The PDK used here is ASAP7 with modified .lib files: the timing, capacitance and power values were changed, while the .lef, .gds and wire RC files are unchanged. All results below are for the modified .lib, and differ from what the original PDK gives.

===== src/rtl/period_meter_pkg.sv =====
// Shared types and constants for the period meter and its helpers.
package period_meter_pkg;

  typedef enum logic [1:0] {
    ST_IDLE,
    ST_MEASURE,
    ST_TIMEOUT
  } meter_state_t;

  // Consecutive in-tolerance measurements needed before lock is declared.
  localparam int unsigned LOCK_STREAK = 2;
  localparam int unsigned STREAK_W    = $clog2(LOCK_STREAK + 1);

endpackage


===== src/rtl/period_meter_sync_edge_detect.sv =====
// Two-flop synchronizer followed by a registered edge detector.
// rise/fall pulse for one cycle, three clocks after the input transition.
module sync_edge_detect (
  input  logic clk,
  input  logic rst_n,
  input  logic sigAsync,
  output logic rise,
  output logic fall
);

  logic sync1;
  logic sync2;
  logic sync3;

  always_ff @(posedge clk or negedge rst_n) begin
    if (!rst_n) begin
      sync1 <= 1'b0;
      sync2 <= 1'b0;
      sync3 <= 1'b0;
      rise  <= 1'b0;
      fall  <= 1'b0;
    end else begin
      sync1 <= sigAsync;
      sync2 <= sync1;
      sync3 <= sync2;
      rise  <= sync2 & ~sync3;
      fall  <= ~sync2 & sync3;
    end
  end

endmodule


===== src/rtl/period_meter.sv =====
// Measures period and high time of a slow square wave in clk cycles,
// with loss-of-signal timeout and lock against an expected period.
module period_meter
  import period_meter_pkg::*;
#(
  parameter int unsigned WIDTH           = 32,
  parameter int unsigned EXPECTED_PERIOD = 20000000,
  parameter int unsigned TOLERANCE       = 1000,
  parameter int unsigned TIMEOUT         = 40000000
) (
  input  logic             clk,
  input  logic             rst_n,
  input  logic             sig_in,
  output logic [WIDTH-1:0] period,
  output logic [WIDTH-1:0] high_time,
  output logic             meas_valid,
  output logic             timeout,
  output logic             locked
);

  localparam logic [WIDTH-1:0] CNT_MAX  = WIDTH'(TIMEOUT);
  localparam logic [WIDTH-1:0] CNT_LAST = WIDTH'(TIMEOUT - 1);
  localparam logic [WIDTH-1:0] EXP_P    = WIDTH'(EXPECTED_PERIOD);
  localparam logic [WIDTH-1:0] TOL      = WIDTH'(TOLERANCE);

  logic                rise;
  logic                fall;
  logic [WIDTH-1:0]    cnt;
  logic [WIDTH-1:0]    hiReg;
  logic [STREAK_W-1:0] streak;
  meter_state_t        state;
  meter_state_t        stateNext;

  logic [WIDTH-1:0]    newPeriod_c;
  logic [WIDTH-1:0]    diff_c;
  logic                inTol_c;
  logic                publish_c;
  logic                enterTimeout_c;
  logic                leaveTimeout_c;
  logic [STREAK_W-1:0] streakNext_c;
  logic                lockNow_c;

  sync_edge_detect u_edge (
    .clk      (clk),
    .rst_n    (rst_n),
    .sigAsync (sig_in),
    .rise     (rise),
    .fall     (fall)
  );

  assign newPeriod_c = cnt + WIDTH'(1);

  // Interval counter restarts on each rise and saturates at the timeout.
  always_ff @(posedge clk or negedge rst_n) begin
    if (!rst_n) begin
      cnt   <= '0;
      hiReg <= '0;
    end else begin
      if (rise) begin
        cnt <= '0;
      end else if (cnt != CNT_MAX) begin
        cnt <= cnt + WIDTH'(1);
      end
      if (fall) begin
        hiReg <= newPeriod_c;
      end
    end
  end

  always_ff @(posedge clk or negedge rst_n) begin
    if (!rst_n) begin
      state <= ST_IDLE;
    end else begin
      state <= stateNext;
    end
  end

  // A rise always wins over an expiring count.
  always_comb begin
    stateNext = state;
    case (state)
      ST_IDLE:    if (rise) stateNext = ST_MEASURE;
      ST_MEASURE: if (!rise && (cnt == CNT_LAST)) stateNext = ST_TIMEOUT;
      ST_TIMEOUT: if (rise) stateNext = ST_MEASURE;
      default:    stateNext = ST_IDLE;
    endcase
  end

  always_comb begin
    publish_c      = 1'b0;
    enterTimeout_c = 1'b0;
    leaveTimeout_c = 1'b0;
    case (state)
      ST_MEASURE: begin
        publish_c      = rise;
        enterTimeout_c = !rise && (cnt == CNT_LAST);
      end
      ST_TIMEOUT: leaveTimeout_c = rise;
      default: ;
    endcase

    diff_c       = (newPeriod_c > EXP_P) ? (newPeriod_c - EXP_P) : (EXP_P - newPeriod_c);
    inTol_c      = (diff_c <= TOL);
    streakNext_c = streak;
    if (streak != STREAK_W'(LOCK_STREAK)) begin
      streakNext_c = streak + STREAK_W'(1);
    end
    lockNow_c = (streakNext_c == STREAK_W'(LOCK_STREAK));
  end

  always_ff @(posedge clk or negedge rst_n) begin
    if (!rst_n) begin
      period     <= '0;
      high_time  <= '0;
      meas_valid <= 1'b0;
      timeout    <= 1'b0;
      locked     <= 1'b0;
      streak     <= '0;
    end else begin
      meas_valid <= publish_c;
      if (publish_c) begin
        period    <= newPeriod_c;
        high_time <= hiReg;
        if (inTol_c) begin
          streak <= streakNext_c;
          locked <= lockNow_c;
        end else begin
          streak <= '0;
          locked <= 1'b0;
        end
      end
      if (enterTimeout_c) begin
        timeout <= 1'b1;
        locked  <= 1'b0;
        streak  <= '0;
      end
      if (leaveTimeout_c) begin
        timeout <= 1'b0;
      end
    end
  end

endmodule


===== config.mk =====
export PLATFORM = asap7
export DESIGN_NAME = period_meter
export DESIGN_NICKNAME = d
export VERILOG_FILES = /design/src/rtl/period_meter_pkg.sv /design/src/rtl/period_meter_sync_edge_detect.sv /design/src/rtl/period_meter.sv
export SDC_FILE = /design/constraint.sdc
export NUM_CORES = 1
export LEC_CHECK = 0
export ABC_CLOCK_PERIOD_IN_PS = 440
export BC_NLDM_LIB_FILES = /design/modified/asap7sc7p5t_AO_RVT_FF_nldm_211120.lib /design/modified/asap7sc7p5t_INVBUF_RVT_FF_nldm_220122.lib /design/modified/asap7sc7p5t_OA_RVT_FF_nldm_211120.lib /design/modified/asap7sc7p5t_SIMPLE_RVT_FF_nldm_211120.lib /design/modified/asap7sc7p5t_SEQ_RVT_FF_nldm_220123.lib
export BUFFER_PORTS_ARGS = -buffer_cell BUFx4_ASAP7_75t_R
export CAP_MARGIN = 10
export CORE_ASPECT_RATIO = 0.8
export CORE_MARGIN = 1.2
export CORE_UTILIZATION = 60
export CORNER = BC
export DETAILED_ROUTE_END_ITERATION = 8
export PLACE_DENSITY = 0.82
export RECOVER_POWER = 100
export SLEW_MARGIN = 20
export SYNTH_ARGS = -nofsm -noshare
export SYNTH_HDL_FRONTEND = slang
export SYNTH_HIERARCHICAL = 1
export SYNTH_MINIMUM_KEEP_SIZE = 0
export SYNTH_SLANG_ARGS = --single-unit

===== constraint.sdc =====
# times in ps, capacitances in fF
create_clock -name clk -period 440 [get_ports clk]
set_input_delay 44 -clock clk [delete_from_list [all_inputs] [get_ports clk]]
set_output_delay 44 -clock clk [all_outputs]
set_load 5 [all_outputs]

===== asap7_excerpts/config.mk =====
# Excerpt of asap7/config.mk
# A value set with ?= is a default, which the design's own settings replace.
export DONT_USE_CELLS          = *x1p*_ASAP7* *xp*_ASAP7*
export DONT_USE_CELLS          += SDF* ICG*
export MIN_ROUTING_LAYER       ?= M2
export MIN_CLK_ROUTING_LAYER   ?= M4
export MAX_ROUTING_LAYER       ?= M7

===== asap7_excerpts/tech.lef =====
# Excerpt of asap7/lef/asap7_tech_1x_201209.lef
LAYER M2
  TYPE ROUTING ;
  DIRECTION HORIZONTAL ;
  WIDTH 0.018 ;
  PITCH 0.045 0.036 ;
END M2
LAYER M3
  TYPE ROUTING ;
  DIRECTION VERTICAL ;
  PITCH 0.036 ;
  WIDTH 0.018 ;
END M3
LAYER M4
  TYPE ROUTING ;
  DIRECTION HORIZONTAL ;
  PITCH 0.048 ;
  WIDTH 0.024 ;
END M4
LAYER M5
  TYPE ROUTING ;
  DIRECTION VERTICAL ;
  PITCH 0.048 ;
  WIDTH 0.024 ;
END M5
LAYER M6
  TYPE ROUTING ;
  DIRECTION HORIZONTAL ;
  PITCH 0.064 ;
  WIDTH 0.032 ;
END M6
LAYER M7
  TYPE ROUTING ;
  DIRECTION VERTICAL ;
  PITCH 0.064 ;
  WIDTH 0.032 ;
  TYPE ROUTING ;
  DIRECTION VERTICAL ;
END M7
# Excerpt of asap7/lef/asap7sc7p5t_28_R_1x_220121a.lef
SITE asap7sc7p5t
  CLASS CORE ;
  SIZE 0.054 BY 0.270 ;
END asap7sc7p5t

===== asap7_excerpts/setRC.tcl =====
# Excerpt of asap7/setRC.tcl
# kohm/um and fF/um, for estimates until the routed wires are extracted.
set_layer_rc -layer M2 -resistance 4.62311E-02 -capacitance 1.84542E-01
set_layer_rc -layer M3 -resistance 3.63251E-02 -capacitance 1.53955E-01
set_layer_rc -layer M4 -resistance 2.03083E-02 -capacitance 1.89434E-01
set_layer_rc -layer M5 -resistance 1.93005E-02 -capacitance 1.71593E-01
set_layer_rc -layer M6 -resistance 1.18619E-02 -capacitance 1.76146E-01
set_layer_rc -layer M7 -resistance 1.25311E-02 -capacitance 1.47030E-01
set_wire_rc -signal -resistance 3.23151E-02 -capacitance 1.73323E-01
set_wire_rc -clock -resistance 5.13971E-02 -capacitance 1.44549E-01

===== asap7_excerpts/modified/cells.lib =====
/* Modified .lib (not the original ASAP7 values) */
/* Excerpt of the modified library that the flow read. It holds, for a selection of cell families,
   the type with the most instances after synthesis (run 1). Some cells of the worst setup path
   after synthesis (run 1) are included. Some of that path's arcs have their delay table, with only
   the index points near the path's slews and loads. Where several tables fit an arc's edges, the
   slowest sets its delay; tables that set no delay on this path are left out. Further tables are
   examples, with their first few index points only. Units and nominal conditions, the same in each
   file, are given once. Other cells, attributes and tables are omitted. */
/* /design/modified/asap7sc7p5t_AO_RVT_FF_nldm_211120.lib (modified) */
library (asap7sc7p5t_AO_RVT_FF_nldm_211120) {
  delay_model : table_lookup;
  capacitive_load_unit (1,ff);
  leakage_power_unit : "1pW";
  time_unit : "1ps";
  voltage_unit : "1V";
  input_threshold_pct_fall : 50;
  input_threshold_pct_rise : 50;
  nom_voltage : 0.77;
  output_threshold_pct_fall : 50;
  output_threshold_pct_rise : 50;
  slew_lower_threshold_pct_fall : 10;
  slew_lower_threshold_pct_rise : 10;
  slew_upper_threshold_pct_fall : 90;
  slew_upper_threshold_pct_rise : 90;
  lu_table_template (delay_template_7x7_x1) {
    variable_1 : input_net_transition;
    variable_2 : total_output_net_capacitance;
  }
  power_lut_template (power_template_7x7_x1) {
    variable_1 : input_transition_time;
    variable_2 : total_output_net_capacitance;
  }
  cell (AO211x2_ASAP7_75t_R) {
    area : 0.23328;
    pin (Y) {
      direction : output;
      function : "(A1 * A2) + (B) + (C)";
      max_capacitance : 92.16;
      timing () {
        related_pin : "A2";
        timing_sense : positive_unate;
        timing_type : combinational;
        cell_fall (delay_template_7x7_x1) {
          index_1 ("5, 10");
          index_2 ("1.44, 2.88");
          values ( \
            "19.7611, 22.6242", \
            "20.9716, 23.8265" \
          );
        }
      }
    }
    pin (A1) {
      direction : input;
      capacitance : 0.949088;
    }
    pin (A2) {
      direction : input;
      capacitance : 0.89935;
    }
    pin (B) {
      direction : input;
      capacitance : 0.858595;
    }
    pin (C) {
      direction : input;
      capacitance : 0.896862;
    }
  }
  cell (AO21x1_ASAP7_75t_R) {
    area : 0.08748;
    leakage_power () {
      value : 64.7919;
    }
    pin (Y) {
      direction : output;
      function : "(A1 * A2) + (B)";
      max_capacitance : 46.08;
      internal_power () {
        related_pin : "B";
        when : "(!A1 * !A2)";
        rise_power (power_template_7x7_x1) {
          index_1 ("5, 10");
          index_2 ("0.72, 1.44, 2.88");
          values ( \
            "0.163178, 0.170854, 0.177512", \
            "0.155342, 0.161659, 0.16855" \
          );
        }
      }
    }
    pin (A1) {
      direction : input;
      capacitance : 0.589008;
    }
    pin (A2) {
      direction : input;
      capacitance : 0.602464;
    }
    pin (B) {
      direction : input;
      capacitance : 0.60274;
    }
  }
}
/* /design/modified/asap7sc7p5t_INVBUF_RVT_FF_nldm_220122.lib (modified) */
library (asap7sc7p5t_INVBUF_RVT_FF_nldm_211120) {
  lu_table_template (delay_template_7x7_x1) {
    variable_1 : input_net_transition;
    variable_2 : total_output_net_capacitance;
  }
  cell (BUFx2_ASAP7_75t_R) {
    area : 0.0729;
    leakage_power () {
      value : 124.379;
    }
    pin (Y) {
      direction : output;
      function : "A";
      max_capacitance : 92.16;
    }
    pin (A) {
      direction : input;
      capacitance : 0.502027;
    }
  }
  cell (BUFx3_ASAP7_75t_R) {
    area : 0.08748;
    pin (Y) {
      direction : output;
      function : "A";
      max_capacitance : 92.16;
      timing () {
        related_pin : "A";
        timing_sense : positive_unate;
        timing_type : combinational;
        cell_fall (delay_template_7x7_x1) {
          index_1 ("10, 20");
          index_2 ("1.44, 2.88, 5.76");
          values ( \
            "13.0997, 14.6308, 17.2049", \
            "16.0298, 17.5572, 20.1362" \
          );
        }
      }
    }
    pin (A) {
      direction : input;
      capacitance : 0.603356;
    }
  }
  cell (INVx1_ASAP7_75t_R) {
    area : 0.04374;
    leakage_power () {
      value : 27.0714;
    }
    pin (Y) {
      direction : output;
      function : "!A";
      max_capacitance : 46.08;
      timing () {
        related_pin : "A";
        timing_sense : negative_unate;
        timing_type : combinational;
        cell_rise (delay_template_7x7_x1) {
          index_1 ("5, 10");
          index_2 ("0.72, 1.44");
          values ( \
            "5.86879, 8.10032", \
            "7.5389, 10.0005" \
          );
        }
      }
    }
    pin (A) {
      direction : input;
      capacitance : 0.615344;
    }
  }
}
/* /design/modified/asap7sc7p5t_OA_RVT_FF_nldm_211120.lib (modified) */
library (asap7sc7p5t_OA_RVT_FF_nldm_211120) {
  lu_table_template (delay_template_7x7_x1) {
    variable_1 : input_net_transition;
    variable_2 : total_output_net_capacitance;
  }
  cell (OA211x2_ASAP7_75t_R) {
    area : 0.11664;
    pin (Y) {
      direction : output;
      function : "(A1 * B * C) + (A2 * B * C)";
      max_capacitance : 92.16;
      timing () {
        related_pin : "C";
        timing_sense : positive_unate;
        timing_type : combinational;
        when : "(A1 * A2 * B)";
        cell_fall (delay_template_7x7_x1) {
          index_1 ("5, 10");
          index_2 ("1.44, 2.88");
          values ( \
            "31.7581, 35.1563", \
            "33.5446, 36.9583" \
          );
        }
      }
    }
    pin (A1) {
      direction : input;
      capacitance : 0.454579;
    }
    pin (A2) {
      direction : input;
      capacitance : 0.479152;
    }
    pin (B) {
      direction : input;
      capacitance : 0.367094;
    }
    pin (C) {
      direction : input;
      capacitance : 0.375699;
    }
  }
  cell (OA21x2_ASAP7_75t_R) {
    area : 0.10206;
    leakage_power () {
      value : 175.222;
    }
    pin (Y) {
      direction : output;
      function : "(A1 * B) + (A2 * B)";
      max_capacitance : 92.16;
    }
    pin (A1) {
      direction : input;
      capacitance : 0.51942;
    }
    pin (A2) {
      direction : input;
      capacitance : 0.544732;
    }
    pin (B) {
      direction : input;
      capacitance : 0.53451;
    }
  }
}
/* /design/modified/asap7sc7p5t_SIMPLE_RVT_FF_nldm_211120.lib (modified) */
library (asap7sc7p5t_SIMPLE_RVT_FF_nldm_250407) {
  lu_table_template (delay_template_7x7) {
    variable_1 : input_net_transition;
    variable_2 : total_output_net_capacitance;
  }
  power_lut_template (power_template_7x7) {
    variable_1 : input_transition_time;
    variable_2 : total_output_net_capacitance;
  }
  cell (AND2x2_ASAP7_75t_R) {
    area : 0.08748;
    cell_leakage_power : 141.654;
    leakage_power () {
      value : 141.654;
    }
    pin (Y) {
      direction : output;
      function : "(A * B)";
      max_capacitance : 92.16;
      internal_power () {
        related_pin : "B";
        rise_power (power_template_7x7) {
          index_1 ("5, 10, 20");
          index_2 ("1.44, 2.88, 5.76");
          values ( \
            "0.617897, 0.638531, 0.658391", \
            "0.608554, 0.62659, 0.64846", \
            "0.596796, 0.607952, 0.631377" \
          );
        }
      }
    }
    pin (A) {
      direction : input;
      capacitance : 0.497664;
    }
    pin (B) {
      direction : input;
      capacitance : 0.50777;
    }
  }
  cell (AND5x1_ASAP7_75t_R) {
    area : 0.11664;
    pin (Y) {
      direction : output;
      function : "(A * B * C * D * E)";
      max_capacitance : 368.64;
      timing () {
        related_pin : "A";
        timing_sense : positive_unate;
        timing_type : combinational;
        cell_fall (delay_template_7x7) {
          index_1 ("5, 10, 20, 40");
          index_2 ("5.76, 11.52");
          values ( \
            "16.686, 25.5033", \
            "17.8293, 26.655", \
            "19.8711, 28.6959", \
            "22.9044, 31.7427" \
          );
        }
      }
    }
    pin (A) {
      direction : input;
      capacitance : 0.497887;
    }
    pin (B) {
      direction : input;
      capacitance : 0.458514;
    }
    pin (C) {
      direction : input;
      capacitance : 0.457271;
    }
    pin (D) {
      direction : input;
      capacitance : 0.456988;
    }
    pin (E) {
      direction : input;
      capacitance : 0.493156;
    }
  }
  cell (NAND2x1_ASAP7_75t_R) {
    area : 0.08748;
    cell_leakage_power : 78.8646;
    leakage_power () {
      value : 78.8646;
    }
    pin (Y) {
      direction : output;
      function : "(!A) + (!B)";
      max_capacitance : 46.08;
      timing () {
        related_pin : "A";
        timing_sense : negative_unate;
        timing_type : combinational;
        cell_rise (delay_template_7x7) {
          index_1 ("5, 10, 20");
          index_2 ("0.72, 1.44");
          values ( \
            "6.82435, 8.58634", \
            "8.2667, 10.0392", \
            "10.819, 12.928" \
          );
        }
      }
    }
    pin (A) {
      direction : input;
      capacitance : 0.809235;
    }
    pin (B) {
      direction : input;
      capacitance : 0.810412;
    }
  }
  cell (NOR2x1_ASAP7_75t_R) {
    area : 0.08748;
    cell_leakage_power : 40.3682;
    leakage_power () {
      value : 40.3682;
    }
    pin (Y) {
      direction : output;
      function : "(!A * !B)";
      max_capacitance : 46.08;
      timing () {
        related_pin : "A";
        timing_sense : negative_unate;
        timing_type : combinational;
        cell_rise (delay_template_7x7) {
          index_1 ("5, 10, 20");
          index_2 ("0.72, 1.44, 2.88");
          values ( \
            "5.07968, 6.49394, 9.26006", \
            "5.9921, 7.4515, 10.2315", \
            "7.16759, 8.9076, 11.9966" \
          );
        }
      }
    }
    pin (A) {
      direction : input;
      capacitance : 1.08944;
    }
    pin (B) {
      direction : input;
      capacitance : 1.10419;
    }
  }
  cell (OR3x2_ASAP7_75t_R) {
    area : 0.10206;
    pin (Y) {
      direction : output;
      function : "(A) + (B) + (C)";
      max_capacitance : 92.16;
      timing () {
        related_pin : "B";
        timing_sense : positive_unate;
        timing_type : combinational;
        cell_fall (delay_template_7x7) {
          index_1 ("5, 10");
          index_2 ("1.44, 2.88, 5.76");
          values ( \
            "25.8145, 28.9728, 34.0667", \
            "26.9622, 30.116, 35.2156" \
          );
        }
      }
    }
    pin (A) {
      direction : input;
      capacitance : 0.556385;
    }
    pin (B) {
      direction : input;
      capacitance : 0.521164;
    }
    pin (C) {
      direction : input;
      capacitance : 0.546897;
    }
  }
  cell (OR4x1_ASAP7_75t_R) {
    area : 0.10206;
    cell_leakage_power : 103.801;
    leakage_power () {
      value : 103.801;
    }
    pin (Y) {
      direction : output;
      function : "(A) + (B) + (C) + (D)";
      max_capacitance : 46.08;
    }
    pin (A) {
      direction : input;
      capacitance : 0.558391;
    }
    pin (B) {
      direction : input;
      capacitance : 0.521598;
    }
    pin (C) {
      direction : input;
      capacitance : 0.520484;
    }
    pin (D) {
      direction : input;
      capacitance : 0.535877;
    }
  }
  cell (TIEHIx1_ASAP7_75t_R) {
    area : 0.04374;
    cell_leakage_power : 1.17619;
    leakage_power () {
      value : 1.17619;
    }
    pin (H) {
      direction : output;
      function : "1";
    }
  }
  cell (XNOR2x2_ASAP7_75t_R) {
    area : 0.16038;
    cell_leakage_power : 209.936;
    leakage_power () {
      value : 209.936;
    }
    pin (Y) {
      direction : output;
      function : "(A * B) + (!A * !B)";
      max_capacitance : 92.16;
    }
    pin (A) {
      direction : input;
      capacitance : 0.984838;
    }
    pin (B) {
      direction : input;
      capacitance : 0.923049;
    }
  }
  cell (XOR2x2_ASAP7_75t_R) {
    area : 0.16038;
    pin (Y) {
      direction : output;
      function : "(A * !B) + (!A * B)";
      max_capacitance : 92.16;
      timing () {
        related_pin : "B";
        timing_sense : positive_unate;
        timing_type : combinational;
        when : "!A";
        cell_fall (delay_template_7x7) {
          index_1 ("5, 10, 20");
          index_2 ("1.44, 2.88, 5.76");
          values ( \
            "15.2024, 17.2898, 20.7191", \
            "16.1707, 18.2569, 21.6892", \
            "18.0573, 20.1419, 23.5742" \
          );
        }
      }
    }
    pin (A) {
      direction : input;
      capacitance : 0.906202;
    }
    pin (B) {
      direction : input;
      capacitance : 0.984383;
    }
  }
}
/* /design/modified/asap7sc7p5t_SEQ_RVT_FF_nldm_220123.lib (modified) */
library (asap7sc7p5t_SEQ_RVT_FF_nldm_220123) {
  lu_table_template (delay_template_7x7) {
    variable_1 : input_net_transition;
    variable_2 : total_output_net_capacitance;
  }
  power_lut_template (passive_power_template_7x1) {
    variable_1 : input_transition_time;
  }
  cell (DFFASRHQNx1_ASAP7_75t_R) {
    area : 0.37908;
    leakage_power () {
      value : 224.992;
    }
    pin (QN) {
      direction : output;
      function : "IQN";
      max_capacitance : 46.08;
      timing () {
        related_pin : "CLK";
        timing_sense : non_unate;
        timing_type : rising_edge;
        cell_fall (delay_template_7x7) {
          index_1 ("5, 10, 20");
          index_2 ("2.88, 5.76, 11.52");
          values ( \
            "50.4971, 60.9011, 77.6798", \
            "52.1581, 62.5589, 79.3369", \
            "55.187, 65.5884, 82.3635" \
          );
        }
      }
    }
    pin (CLK) {
      direction : input;
      capacitance : 0.367301;
      internal_power () {
        when : "(!D * !RESETN * !SETN * !QN)";
        rise_power (passive_power_template_7x1) {
          index_1 ("5, 10, 20");
          values ( \
            "0.444885, 0.438448, 0.432213" \
          );
        }
      }
    }
    pin (D) {
      direction : input;
      capacitance : 0.455103;
    }
    pin (RESETN) {
      direction : input;
      capacitance : 0.586124;
    }
    pin (SETN) {
      direction : input;
      capacitance : 0.850056;
    }
    ff (IQN,IQNN) {
      clear : "!SETN";
      clocked_on : "CLK";
      next_state : "!D";
      preset : "!RESETN";
    }
  }
}

(results with the modified .lib)
## Word level (Yosys, flattened, before mapping)

Index checks and enable logic that the tools add are counted.

- Bits of input ports: 3
- Logic and storage cells: 58
- Register bits after elaboration: 140

- Multiplexer cells: 18
- Add/sub/neg operators: 4
- Magnitude comparators: 2
- Reductions and logical operators: 8
- Equal/unequal tests: 8
- Bitwise gates (word level): 4

Operator list:

| operator | count |
|---|---|
| 32-bit two-way mux | 3 |
| 32-bit by 1-bit adder with 32-bit output, second input constant | 1 |
| 32-bit by 26-bit equality test with 1-bit output, second input constant | 1 |
| 32-bit by 25-bit greater-than comparator with 1-bit output, second input constant | 1 |
| 32-bit by 10-bit less-or-equal comparator with 1-bit output, second input constant | 1 |
| 32-bit by 26-bit inequality test with 1-bit output, second input constant | 1 |
| 25-bit by 32-bit subtractor with 32-bit output, first input constant | 1 |
| 32-bit by 25-bit subtractor with 32-bit output, second input constant | 1 |
| 2-bit two-way mux | 6 |
| 1-bit two-way mux | 8 |
| 2-bit nonzero test | 3 |
| 2-bit equality test, second input constant | 2 |
| 2-bit inequality test, second input constant | 2 |
| 2-bit one-hot mux with 2 select lines | 1 |
| 2-bit by 1-bit adder with 2-bit output, second input constant | 1 |
| 1-bit AND | 2 |
| 2-bit by 1-bit equality test with 1-bit output, second input constant | 1 |
| 2-bit logical NOT | 1 |
| 2-bit by 1-bit inequality test with 1-bit output, second input constant | 1 |
| 1-bit inverter | 2 |
| 2-bit AND reduction | 1 |
| 2-bit OR reduction | 1 |
| 1-bit logical AND | 1 |
| 1-bit logical NOT | 1 |

## Depth between registers and ports, before layout

Gate-level depths: netlist (run 1).

- Depth after elaboration: 7
- Depth in mapped cells: 16

## Modules after synthesis

The synthesis (run 1) kept the hierarchy.

By module, submodules not included:

| module | cells each | area an instance (sq um) | sequential area each (sq um) | times used |
|---|---|---|---|---|
| period_meter | 746 | 107.950 | 50.797 | 1 |
| sync_edge_detect | 12 | 2.449 | 1.895 | 1 |

## Least setup slack after synthesis (run 1)

OpenSTA, ideal clock, no wires.

- Kind: reg-to-reg
- Start point: register cnt[14]
- End point: register locked
- Cell stages (with the launch flop): 16
- Clock period less this slack: 413.8 ps
- Arrival time: 407.7 ps
- Setup slack: 26.2 ps
- Setup time: 6.0 ps
- Required time: 434.0 ps
- Cells stage by stage: DFFASRHQNx1 -> OR4x1 -> OR4x1 -> BUFx6f -> OR4x1 -> BUFx6f -> OR3x2 -> XOR2x2 -> OR5x1 -> BUFx3 -> AO21x1 -> BUFx6f -> AO211x2 -> OA211x2 -> AND5x1 -> OR3x1

- Word-level cells in the longest chain between the ends: 7
- Elaborated cells between the ends (all ways): 13

Ends and longest elaborated chain:

| item | RTL line | RTL |
|---|---|---|
| from (decl) | period_meter.sv:28 | `logic [WIDTH-1:0] cnt;` |
| from (signal assigned) | period_meter.sv:62 | `cnt <= cnt + WIDTH'(1);` |
| 32-bit by 1-bit adder with 32-bit output | period_meter.sv:51 | `assign newPeriod_c = cnt + WIDTH'(1);` |
| 25-bit by 32-bit subtractor with 32-bit output, or another cell as far along | period_meter.sv:102 | `diff_c = (newPeriod_c > EXP_P) ? (newPeriod_c - EXP_P) : (EXP_P - newPeriod_c);` |
| 32-bit two-way mux | period_meter.sv:102 |  |
| 32-bit by 10-bit less-or-equal comparator with 1-bit output | period_meter.sv:103 | `inTol_c = (diff_c <= TOL);` |
| 1-bit two-way mux | period_meter.sv:124 | `if (inTol_c) begin` |
| 1-bit two-way mux | period_meter.sv:121 | `if (publish_c) begin` |
| 1-bit two-way mux | period_meter.sv:132 | `if (enterTimeout_c) begin` |
| to (signal assigned) | period_meter.sv:126 | `locked <= lockNow_c;` |
| to (decl) | period_meter.sv:18 | `output logic locked` |

Parallel ways exist; a longest one is shown, timed or not. The select of a mux whose other input is x is not followed.
A chain may end at the register's enable or synchronous reset.

## Worst setup path after layout (run 1)

- Start point: register cnt[11]
- End point: register locked

The elaborated chain is that of the path after synthesis.

## Cells and area after synthesis (run 1), for the excerpt's cell types

Cells by type:

| library cell | count | total area (sq um) |
|---|---|---|
| DFFASRHQNx1 | 139 | 52.692 |
| INVx1 | 97 | 4.243 |
| AND2x2 | 81 | 7.086 |
| AO21x1 | 78 | 6.823 |
| NAND2x1 | 52 | 4.549 |
| OA21x2 | 51 | 5.205 |
| NOR2x1 | 43 | 3.762 |
| BUFx2 | 28 | 2.041 |
| OR4x1 | 18 | 1.837 |
| XNOR2x2 | 16 | 2.566 |
| OA211x2 | 12 | 1.400 |
| XOR2x2 | 9 | 1.443 |
| AND5x1 | 8 | 0.933 |
| AO211x2 | 7 | 1.633 |
| BUFx3 | 4 | 0.350 |
| TIEHIx1 | 2 | 0.087 |
| OR3x2 | 1 | 0.102 |
| other types (21) | 112 | 13.647 |
| all cells | 758 | 110.400 |

## Cell delays on the worst setup path before layout (run 1)

OpenSTA, ideal clock, no wires.

- Kind: reg-to-reg
- Clock arrival at the launching flip-flop: 0.0 ps

Arc by arc:

| library cell | timing arc | edge in and out | input slew (ps) | load capacitance (fF) | cell delay (ps) | arrival at the output (ps) |
|---|---|---|---|---|---|---|
| DFFASRHQNx1 | CLK -> QN | rise -> fall | 0.0 | 4.49 | 54.7 | 54.7 |
| OR4x1 | B -> Y | fall -> fall | 37.2 | 3.31 | 42.2 | 96.9 |
| OR4x1 | C -> Y | fall -> fall | 25.1 | 1.16 | 32.6 | 129.5 |
| BUFx6f | A -> Y | fall -> fall | 13.7 | 7.34 | 16.0 | 145.5 |
| OR4x1 | B -> Y | fall -> fall | 9.3 | 1.16 | 28.4 | 173.9 |
| BUFx6f | A -> Y | fall -> fall | 13.2 | 5.25 | 14.9 | 188.8 |
| OR3x2 | B -> Y | fall -> fall | 7.6 | 4.11 | 31.7 | 220.5 |
| XOR2x2 | B -> Y | fall -> fall | 18.5 | 2.64 | 19.5 | 240.0 |
| OR5x1 | D -> Y | fall -> fall | 9.5 | 0.60 | 33.9 | 273.9 |
| BUFx3 | A -> Y | fall -> fall | 11.6 | 4.61 | 16.6 | 290.5 |
| AO21x1 | B -> Y | fall -> fall | 10.4 | 1.16 | 20.1 | 310.7 |
| BUFx6f | A -> Y | fall -> fall | 11.0 | 7.90 | 15.5 | 326.2 |
| AO211x2 | A2 -> Y | fall -> fall | 9.6 | 0.37 | 18.8 | 344.9 |
| OA211x2 | C -> Y | fall -> fall | 6.2 | 1.44 | 32.2 | 377.1 |
| AND5x1 | A -> Y | fall -> fall | 13.2 | 0.55 | 10.5 | 387.6 |
| OR3x1 | C -> Y | fall -> fall | 4.1 | 0.45 | 20.1 | 407.7 |

- Arrival time: 407.7 ps
- Required time: 433.9 ps
- Setup slack: 26.2 ps

(results with the modified .lib)
==> results.ini, run 1 <==
[finish]
nets = 970
n_antenna_cell = 0
multiInputGateArea_um2 = 50.5
fillers = 914
seqCellArea_um2 = 52.7
drive_above_1_share_pct = 32.3
area_delta_synth_final_pct = 18.1

[sta]
rsz0062_at_grt = false
min_period_over_period_pct = 96.9
setup_viol = 0
slew_headroom_pct = -13.6
skew_ps = 5.95
clock.fmax_mhz = 2340
fin_tns_setup_ps = 0
hold_ws_ps = 5.98
period_minus_slack_ps = 427
worst_slew_pin_slew_ps = 363
slew_violations = 54
final_hold_viol_count = 0

[clocking]
cts_root_buf = BUFx4
cts_setup_buffers = 0
clock-sinks = 139
cts_tree = built
cts.path.max_buffers = 2
clk_latency_ps = 58
clk_pin_slew_worst_paths_ps = 10
htreeDepth = 4
cts_made_buffers = 17

[global_routing]
grt_pass1_vias = 6770
gr-total-overflow = 0
grt_start_max_net_pins = 140
grtUsageTotal_pct = 10.6
grt_first_pass_wirelength_mm = 3.46

[setup_path]
crit_buf_inv = 1
r2r-start = cnt[11]$_DFFE_PN0P_
path_delay_family = simple AND/OR/NAND/NOR gates
critical_path.most_common_cell = OR4x1
cp.arrival_ps = 476
critPathCaptureType = flop
slowest_delay_ps = 58
worst_setup_path_start_kind = flop
worstPathRequired_ps = 489
worstSetupPathType = reg2reg
crit_fanout = 10
reg2reg_to = locked$_DFFE_PN0P_
r2r_slack_ps = 13
worstPathCellList = OR4x1, OR4x1, BUFx3, OR2x2, OR4x1, AND2x2, OR5x1, AO21x2, AO211x2, OA211x2, AND5x1, OR3x1
crit_start = cnt[11]$_DFFE_PN0P_
r2r_cells = 12
critical-path-slowest-cell = DFFASRHQNx1

[routing]
drt_iter0_drc = 174
postRouteAntennaNets = 0
wl_per_cell_um = 2.07
vias_per_cell = 7.12
drt_wl_total_mm = 2.21
drc_errors = 0
firstDrtPassIters = 4
vias = 7603

[synthesis]
netlist.area_leader.share_pct = 47.7
syn_inst = 758
synth_top_area_cell = DFFASRHQNx1
yosysSeqAreaShare_pct = 47.7
synth.avg_cell_area_um2 = 0.146
synth_area_um2 = 110
ys_types = 38
yosys_warnings = 33
synthTopCellsByArea = DFFASRHQNx1, AND2x2, AO21x1
synth_seq_cells = 139

[hold_path]
hp-class = in2async

[floorplanning]
ios = 70
die_y_um = 14.5
initial_utilization_pct = 61.5
die-area_um2 = 255
fp.dieW_um = 17.6
coreArea_um2 = 180
fp-row-count = 44

[power]
irDropWorstVdd_v = 0.00422
p_leak_nw = 87.2
cellPowerDensity_nw_per_um2 = 10500

[placed_design]
gp_congestion = 0.608
io_buffers = 69
place.detailed.hpwl_mm = 1.58

[run]
maxCapViolCount = 0

[status]
violations = slew limit
outcome = finished, violations left

[placed cells by master (no fill, tap or decap), types with 18 or more instances in the layout]
cell and instances:
OA21x2 51, BUFx4 70, TIEHIx1 139, NAND2x1 52, OR4x1 18, AND2x2 81
INVx1 96, AO21x1 77, OR3x1 19, DFFASRHQNx1 139, NOR2x1 43
[synth_stat cells]
| cell | count |
|---|---|
| OA31x2 | 4 |
| OA21x2 | 51 |
| NOR2x1 | 43 |
| OR2x2 | 11 |
| AO31x2 | 1 |
| OR3x2 | 1 |
| XNOR2x2 | 16 |
| INVx1 | 97 |
| AO211x2 | 7 |
| AOI22x1 | 1 |
| OAI22x1 | 1 |
| OR5x1 | 7 |
| AND4x1 | 11 |
| NAND2x1 | 52 |
| BUFx6f | 3 |
| AND2x2 | 81 |
| AO32x1 | 1 |
| DFFASRHQNx1 | 139 |
| OAI21x1 | 8 |
| OA211x2 | 12 |
| AO221x1 | 4 |
| BUFx2 | 28 |
| AOI211x1 | 6 |
| OR3x1 | 18 |
| TIEHIx1 | 2 |
| AND3x1 | 8 |
| AOI21x1 | 10 |
| AOI221x1 | 2 |
| AO22x1 | 3 |
| BUFx3 | 4 |
| AO21x1 | 78 |
| NOR2x2 | 1 |
| INVx4 | 1 |
| AND5x1 | 8 |
| OR4x1 | 18 |
| AND2x4 | 1 |
| NOR3x1 | 10 |
| XOR2x2 | 9 |
[metal layers]
metal | vias up | GRT usage, % | routed length, um | share of wire (%)
M1 | 2807 | - | - | -
M4 | 65 | 3.49 | 276 | 13
M3 | 564 | 21.0 | 1080 | 49
M6 | 0 | 0 | 0 | 0
M2 | 4167 | 24.9 | 791 | 36
M5 | 0 | 2.69 | 55 | 2.5
M7 | - | 0 | 0 | 0
[power breakdown]
part,switching (mW),internal [mW]
Combinational,0.134,0.138
Clock,0.174,0.397
Sequential,0.0225,0.506
Total,0.331,1.04
[logic make-up after synthesis]
family	count (synthesis)	synth area share, %
other	2	0.0792
and+or+nand+nor	270	23.0
xor gates and xnor gates	25	3.63
buffers and inverters	133	6.48
DFF	139	47.7
AOI/OAI and AO/OA	189	19.1
[worst min-delay path: stages]
cell	delay, ps
BUFx2	9
BUFx4	15
BUFx2	19
[timing repair]
item                       in CTS  in global routing
hold buffers                    1                  3
setup endpoints to repair       0                  1
resized for setup               0                  1
hold endpoints to repair        1                 10
[sequential cells by signal (all words and copies together) (netlist names), 2 cells and up]
register   cells
period        32
high_time     32
state          2
hiReg         32
cnt           32
[worst max-delay path by stage]
stage                         end  slack (ps)  depth (start not counted)
2_1_floorplan  locked$_DFFE_PN0P_          26                         15
3_3_place_gp   locked$_DFFE_PN0P_          21                         12
3_5_place_dp   locked$_DFFE_PN0P_          16                         12
4_1_cts        locked$_DFFE_PN0P_          15                         12
5_1_grt        locked$_DFFE_PN0P_           8                         12
6_report       locked$_DFFE_PN0P_          13                         12
[metrics by stage]
step,total power [mW],setup slack (ps),instance area [um2],cells,util (%)
floorplan,0.713,26.2,116,895,-
CTS,1.37,15.2,130,1063,72.5
detailed placement,0.802,16.1,124,1030,69.3
global placement,0.800,21.0,124,1030,69.3
finish,1.37,13.5,130,1068,72.6
global route,1.40,7.85,130,1068,72.6
[cell type report]
cell class | instances | area share, %
tie cells | 139 | 4.66
multi-input cells | 484 | 38.7
clock inverters | 8 | 0.548
repair buffers | 88 | 6.53
well taps | 88 | 1.97
clock buffers | 24 | 3.85
inverters | 98 | 3.33
flip-flops and latches | 139 | 40.4
Power figures use the tool's default switching activity.
==> run 2: changes to the inputs <==
- RECOVER_POWER: 100 -> 50
(results with the modified .lib)
==> results.ini, run 2 (synthesis results as in run 1) <==
[floorplanning]
coreArea_um2 = 180  ; unchanged
die_y_um = 14.5  ; unchanged
ios = 70  ; unchanged
die-area_um2 = 255  ; unchanged
fp.dieW_um = 17.6  ; unchanged
initial_utilization_pct = 61.5  ; unchanged
fp-row-count = 44  ; unchanged

[setup_path]
crit_buf_inv = 1  ; unchanged
crit_fanout = 10  ; unchanged
critical-path-slowest-cell = DFFASRHQNx1
critPathCaptureType = flop
cp.arrival_ps = 475  ; about the same
worstPathCellList = OR4x1, OR4x1, BUFx3, OR2x2, OR4x1, AND2x2, OR5x1, AO21x2, AO211x2, OA211x2, AND5x1, OR3x1
worstSetupPathType = reg2reg
path_delay_family = simple AND/OR/NAND/NOR gates
worst_setup_path_start_kind = flop
critical_path.most_common_cell = OR4x1
worstPathRequired_ps = 489  ; about the same
slowest_delay_ps = 58  ; about the same

[status]
outcome = completed

[routing]
drt_wl_total_mm = 2.20  ; -0.27%
vias = 7577  ; -0.34%
drt_iter0_drc = 174  ; unchanged
wl_per_cell_um = 2.06  ; -0.27%
firstDrtPassIters = 4  ; unchanged
postRouteAntennaNets = 0  ; unchanged
drc_errors = 0  ; unchanged
vias_per_cell = 7.09  ; -0.34%

[run]
maxCapViolCount = 0  ; unchanged

[clocking]
clk_pin_slew_worst_paths_ps = 10  ; about the same
cts_root_buf = BUFx4
clk_latency_ps = 58  ; about the same
clock-sinks = 139  ; unchanged
htreeDepth = 4  ; unchanged
cts_tree = built
cts.path.max_buffers = 2  ; unchanged
cts_made_buffers = 17  ; unchanged
cts_setup_buffers = 0  ; unchanged

[global_routing]
gr-total-overflow = 0  ; unchanged
grtUsageTotal_pct = 10.6  ; unchanged
grt_start_max_net_pins = 140  ; unchanged
grt_pass1_vias = 6770  ; unchanged
grt_first_pass_wirelength_mm = 3.46  ; unchanged

[finish]
layout_common_cells = DFFASRHQNx1, TIEHIx1, INVx1
nets = 970  ; unchanged
area_delta_synth_final_pct = 18.3
n_antenna_cell = 0  ; unchanged
fillers = 911  ; -0.33%
drive_above_1_share_pct = 32.4  ; +0.10 points

[power]
comb_power_share_pct = 19.7  ; -0.2 points
intPower_mw = 1.04  ; -0.28%
cellPowerDensity_nw_per_um2 = 10500  ; -0.33%
p_sw_share_pct = 24.2  ; +0.054 points
p_total_mw = 1.37  ; -0.21%
p_leak_nw = 87.7  ; +0.56%
irDropWorstVdd_v = 0.00421  ; -0.17%
p_sw_mw = 0.331  ; about the same
clockPowerShare_pct = 41.7  ; about the same
seqPwrFrac_pct = 38.6  ; about the same

[hold_path]
hp-class = in2async

[sta]
setup_viol = 0  ; unchanged
fin_tns_setup_ps = 0  ; unchanged
clock.fmax_mhz = 2350  ; +0.23%
slew_headroom_pct = 14.8  ; +28 points
rsz0062_at_grt = false
worst_slew_pin_slew_ps = 273  ; -90.6 ps
min_period_over_period_pct = 96.7  ; -0.22 points
period_minus_slack_ps = 426  ; -0.990 ps
skew_ps = 5.94  ; -0.00836 ps
slew_violations = 0  ; -100%
final_hold_viol_count = 0  ; unchanged

[placed_design]
place.detailed.hpwl_mm = 1.58  ; unchanged
io_buffers = 69  ; unchanged
gp_congestion = 0.608  ; unchanged

## run 2: metal layers
layer | GRT usage, % | vias to the layer above | wire length (um)
M7 | 0 | - | 0
M6 | 0 | 0 | 0
M5 | 2.69 | 0 | 54
M4 | 3.49 | 66 | 272
M3 | 21.0 | 547 | 1080
M2 | 24.9 | 4157 | 790
M1 | - | 2807 | -
## run 2: worst paths after layout
check	cells past startpoint	start	slack [ps]	to
max	12	cnt[11]$_DFFE_PN0P_	14	locked$_DFFE_PN0P_
min	3	rst_n	6	period[13]$_DFFE_PN0P_
max reg2reg	12	cnt[11]$_DFFE_PN0P_	14	locked$_DFFE_PN0P_
min reg2reg	1	u_edge/sync1$_DFF_PN0_	34	u_edge/sync2$_DFF_PN0_
max in group asynchronous	4	rst_n	266	period[29]$_DFFE_PN0P_
min in group clk	3	sig_in	10	u_edge/sync1$_DFF_PN0_
## run 2: final cells by class
type,instances,area (um2),area share (%)
Inverter,98,4.34,3.33
Timing Repair Buffer,88,8.66,6.63
Clock inverter,8,0.714,0.547
Multi-Input combinational cell,484,50.5,38.7
Tap cell,88,2.57,1.97
Clock buffer,24,5.02,3.84
Tie cell,139,6.08,4.66
Sequential cell,139,52.7,40.4
## run 2: power by group through the flow
| stage | Sequential (mW) | Combinational, mW | Clock (mW) |
|---|---|---|---|
| after CTS | 0.528 | 0.266 | 0.573 |
| after detailed placement | 0.537 | 0.265 | 0 |
| final | 0.528 | 0.270 | 0.571 |
| after global routing | 0.530 | 0.280 | 0.589 |
| after global placement | 0.536 | 0.264 | 0 |
| after floorplan | 0.533 | 0.180 | 0 |
## run 2: worst register-to-register path, stage by stage, from the launching register on
cell	delay (ps)
DFFASRHQNx1	58
OR4x1	45
OR4x1	36
BUFx3	21
OR2x2	24
OR4x1	38
AND2x2	16
OR5x1	49
AO21x2	42
AO211x2	24
OA211x2	33
AND5x1	12
OR3x1	20
## run 2: through the flow
step | setup slack (ps) | hold WS [ps] | cells | utilization [%] | instance area, um2
after CTS | 15.2 | 0.741 | 1063 | 72.5 | 130
after global placement | 21.0 | 33.7 | 1030 | 69.3 | 124
after global routing | 7.85 | 2.72 | 1068 | 72.7 | 131
final | 14.5 | 5.97 | 1068 | 72.7 | 131
after detailed placement | 16.1 | 34.0 | 1030 | 69.3 | 124
after floorplan | 26.2 | 25.7 | 895 | - | 116
## run 2: repair_timing
action,in CTS,in global routing
hold buffers,1,3
endpoints found under the setup margin,0,1
gates resized for setup,0,1
hold endpoints to repair,1,10
==> run 3: changes to the inputs <==
==> constraint.sdc (replaced) <==
# times in ps, capacitances in fF
create_clock -name clk -period 440 [get_ports clk]
set_input_delay 44 -clock clk [delete_from_list [all_inputs] [get_ports clk]]
set_output_delay 44 -clock clk [all_outputs]
set_load 1 [all_outputs]
(results with the modified .lib)
==> results.ini, run 3 (synthesis results as in run 1) <==
[setup_path]
critical_path.most_common_cell = OR4x1
r2r-start = cnt[11]$_DFFE_PN0P_
worst_setup_path_start_kind = flop
path_delay_family = simple AND/OR/NAND/NOR gates
critical-path-slowest-cell = DFFASRHQNx1
crit_fanout = 10  ; unchanged
crit_start = cnt[11]$_DFFE_PN0P_
crit_buf_inv = 1  ; unchanged
critPathCaptureType = flop
worstSetupPathType = reg2reg
slowest_delay_ps = 58  ; about the same
worstPathRequired_ps = 489  ; about the same
cp.arrival_ps = 475  ; about the same
worstPathCellList = OR4x1, OR4x1, BUFx3, OR2x2, OR4x1, AND2x2, OR5x1, AO21x2, AO211x2, OA211x2, AND5x1, OR3x1

[routing]
firstDrtPassIters = 4  ; unchanged
wl_m3_mm = 1.08  ; unchanged
drt-m2-wl_um = 791  ; +0.13%
drt_iter0_drc = 174  ; unchanged
drc_errors = 0  ; unchanged
vias = 7582  ; +0.066%
drt_wl_total_mm = 2.20  ; about the same
m4_length_um = 273  ; +0.37%
vias_per_cell = 7.10  ; about the same
wl_per_cell_um = 2.06  ; about the same
postRouteAntennaNets = 0  ; unchanged

[floorplanning]
fp.dieW_um = 17.6  ; unchanged
initial_utilization_pct = 61.5  ; unchanged
ios = 70  ; unchanged
coreArea_um2 = 180  ; unchanged
fp-row-count = 44  ; unchanged
die-area_um2 = 255  ; unchanged
die_y_um = 14.5  ; unchanged

[sta]
skew_ps = 5.94  ; -0.000530 ps
period_minus_slack_ps = 426  ; +0.000300 ps
fin_tns_setup_ps = 0  ; unchanged
rsz0062_at_grt = false
clock.fmax_mhz = 2350  ; unchanged
slew_headroom_pct = 14.8  ; about the same
worst_slew_pin_slew_ps = 273  ; -0.0198 ps
setup_viol = 0  ; unchanged
min_period_over_period_pct = 96.7  ; about the same
final_hold_viol_count = 0  ; unchanged
hold_ws_ps = 5.97  ; +0.00218 ps
slew_violations = 0  ; unchanged

[global_routing]
grt_start_max_net_pins = 140  ; unchanged
grt_first_pass_wirelength_mm = 3.46  ; unchanged
grt_pass1_vias = 6770  ; unchanged
grtUsageTotal_pct = 10.6  ; unchanged
gr-total-overflow = 0  ; unchanged

[finish]
n_antenna_cell = 0  ; unchanged
multiInputGateArea_um2 = 50.5  ; unchanged
seqCellArea_um2 = 52.7  ; unchanged
nets = 970  ; unchanged
layout_common_cells = DFFASRHQNx1, TIEHIx1, INVx1
area_delta_synth_final_pct = 18.3  ; about the same
final_cell_area_um2 = 131  ; about the same
fillers = 912  ; +0.11%
drive_above_1_share_pct = 32.4  ; unchanged

[run]
maxCapViolCount = 0  ; unchanged

[power]
p_sw_mw = 0.284  ; -14%
irDropWorstVdd_v = 0.00416  ; -1.1%
p_leak_nw = 87.7  ; about the same
comb_power_share_pct = 16.8  ; -2.9 points
clockPowerShare_pct = 43.2  ; +1.5 points
seqPwrFrac_pct = 40.0  ; +1.4 points
p_sw_share_pct = 21.5  ; -2.7 points
intPower_mw = 1.04  ; -0.13%
cellPowerDensity_nw_per_um2 = 10100  ; -3.6%

[placed_design]
placed_area_um2 = 124  ; unchanged
io_buffers = 69  ; unchanged
gp_congestion = 0.608  ; unchanged
place.detailed.hpwl_mm = 1.58  ; unchanged

[clocking]
cts_made_buffers = 17  ; unchanged
clk_pin_slew_worst_paths_ps = 10  ; about the same
clk_latency_ps = 58  ; about the same
cts_tree = built
cts.path.max_buffers = 2  ; unchanged
htreeDepth = 4  ; unchanged
cts_root_buf = BUFx4
cts_setup_buffers = 0  ; unchanged
clock-sinks = 139  ; unchanged

[status]
outcome = completed

[hold_path]
hp-class = in2async

[run 3: changes by cell type in the layout (fill, tap and decap cells not counted)]
cell / delta
BUFx2: -1
BUFx3: +1
[run 3: final cells by class]
class	count	area share, %
multi-input cells	484	38.7
clock buffers	24	3.84
flip-flops and latches	139	40.4
repair buffers	88	6.64
inverters	98	3.33
well taps	88	1.97
tie cells	139	4.66
clock inverters	8	0.547
[run 3: path summary, 6_finish.rpt]
path,endpoint,cells past startpoint,slack (ps)
max in group asynchronous,period[29]$_DFFE_PN0P_,4,267
setup / recovery,locked$_DFFE_PN0P_,12,14
hold / removal,period[13]$_DFFE_PN0P_,3,6
setup reg to reg,locked$_DFFE_PN0P_,12,14
min in group clk,u_edge/sync1$_DFF_PN0_,3,10
hold reg to reg,u_edge/sync2$_DFF_PN0_,1,34
[run 3: power groups by stage]
stage	clock network (mW)	registers (mW)	logic (mW)
2_1_floorplan	0	0.533	0.132
5_1_grt	0.589	0.530	0.231
3_3_place_gp	0	0.536	0.215
6_report	0.571	0.528	0.222
3_5_place_dp	0	0.537	0.216
4_1_cts	0.573	0.528	0.218
[run 3: metal layers]
metal	share of wire, %	global-route usage [%]	up-vias
M7	0	0	-
M6	0	0	0
M5	2.5	2.69	0
M4	12	3.49	66
M3	49	21.0	556
M2	36	24.9	4153
M1	-	-	2807
[run 3: stage by stage]
stage / worst slack, ps / cells / utilization, % / total power, mW
final: 14.5 / 1068 / 72.7 / 1.32
after global routing: 7.85 / 1068 / 72.7 / 1.35
after CTS: 15.2 / 1063 / 72.5 / 1.32
after detailed placement: 16.1 / 1030 / 69.3 / 0.753
after global placement: 21.0 / 1030 / 69.3 / 0.751
after floorplan: 26.2 / 895 / - / 0.665
[run 3: what timing repair did]
item                                    CTS  global route
hold endpoints to repair                  1            10
resized for setup                         0             1
endpoints found under the setup margin    0             1
hold buffers                              1             3
[run 3: worst reg2reg max path, stage delays in order, from the launching register on]
cell         delay [ps]
DFFASRHQNx1          58
OR4x1                45
OR4x1                36
BUFx3                21
OR2x2                24
OR4x1                38
AND2x2               16
OR5x1                49
AO21x2               42
AO211x2              24
OA211x2              33
AND5x1               12
OR3x1                20
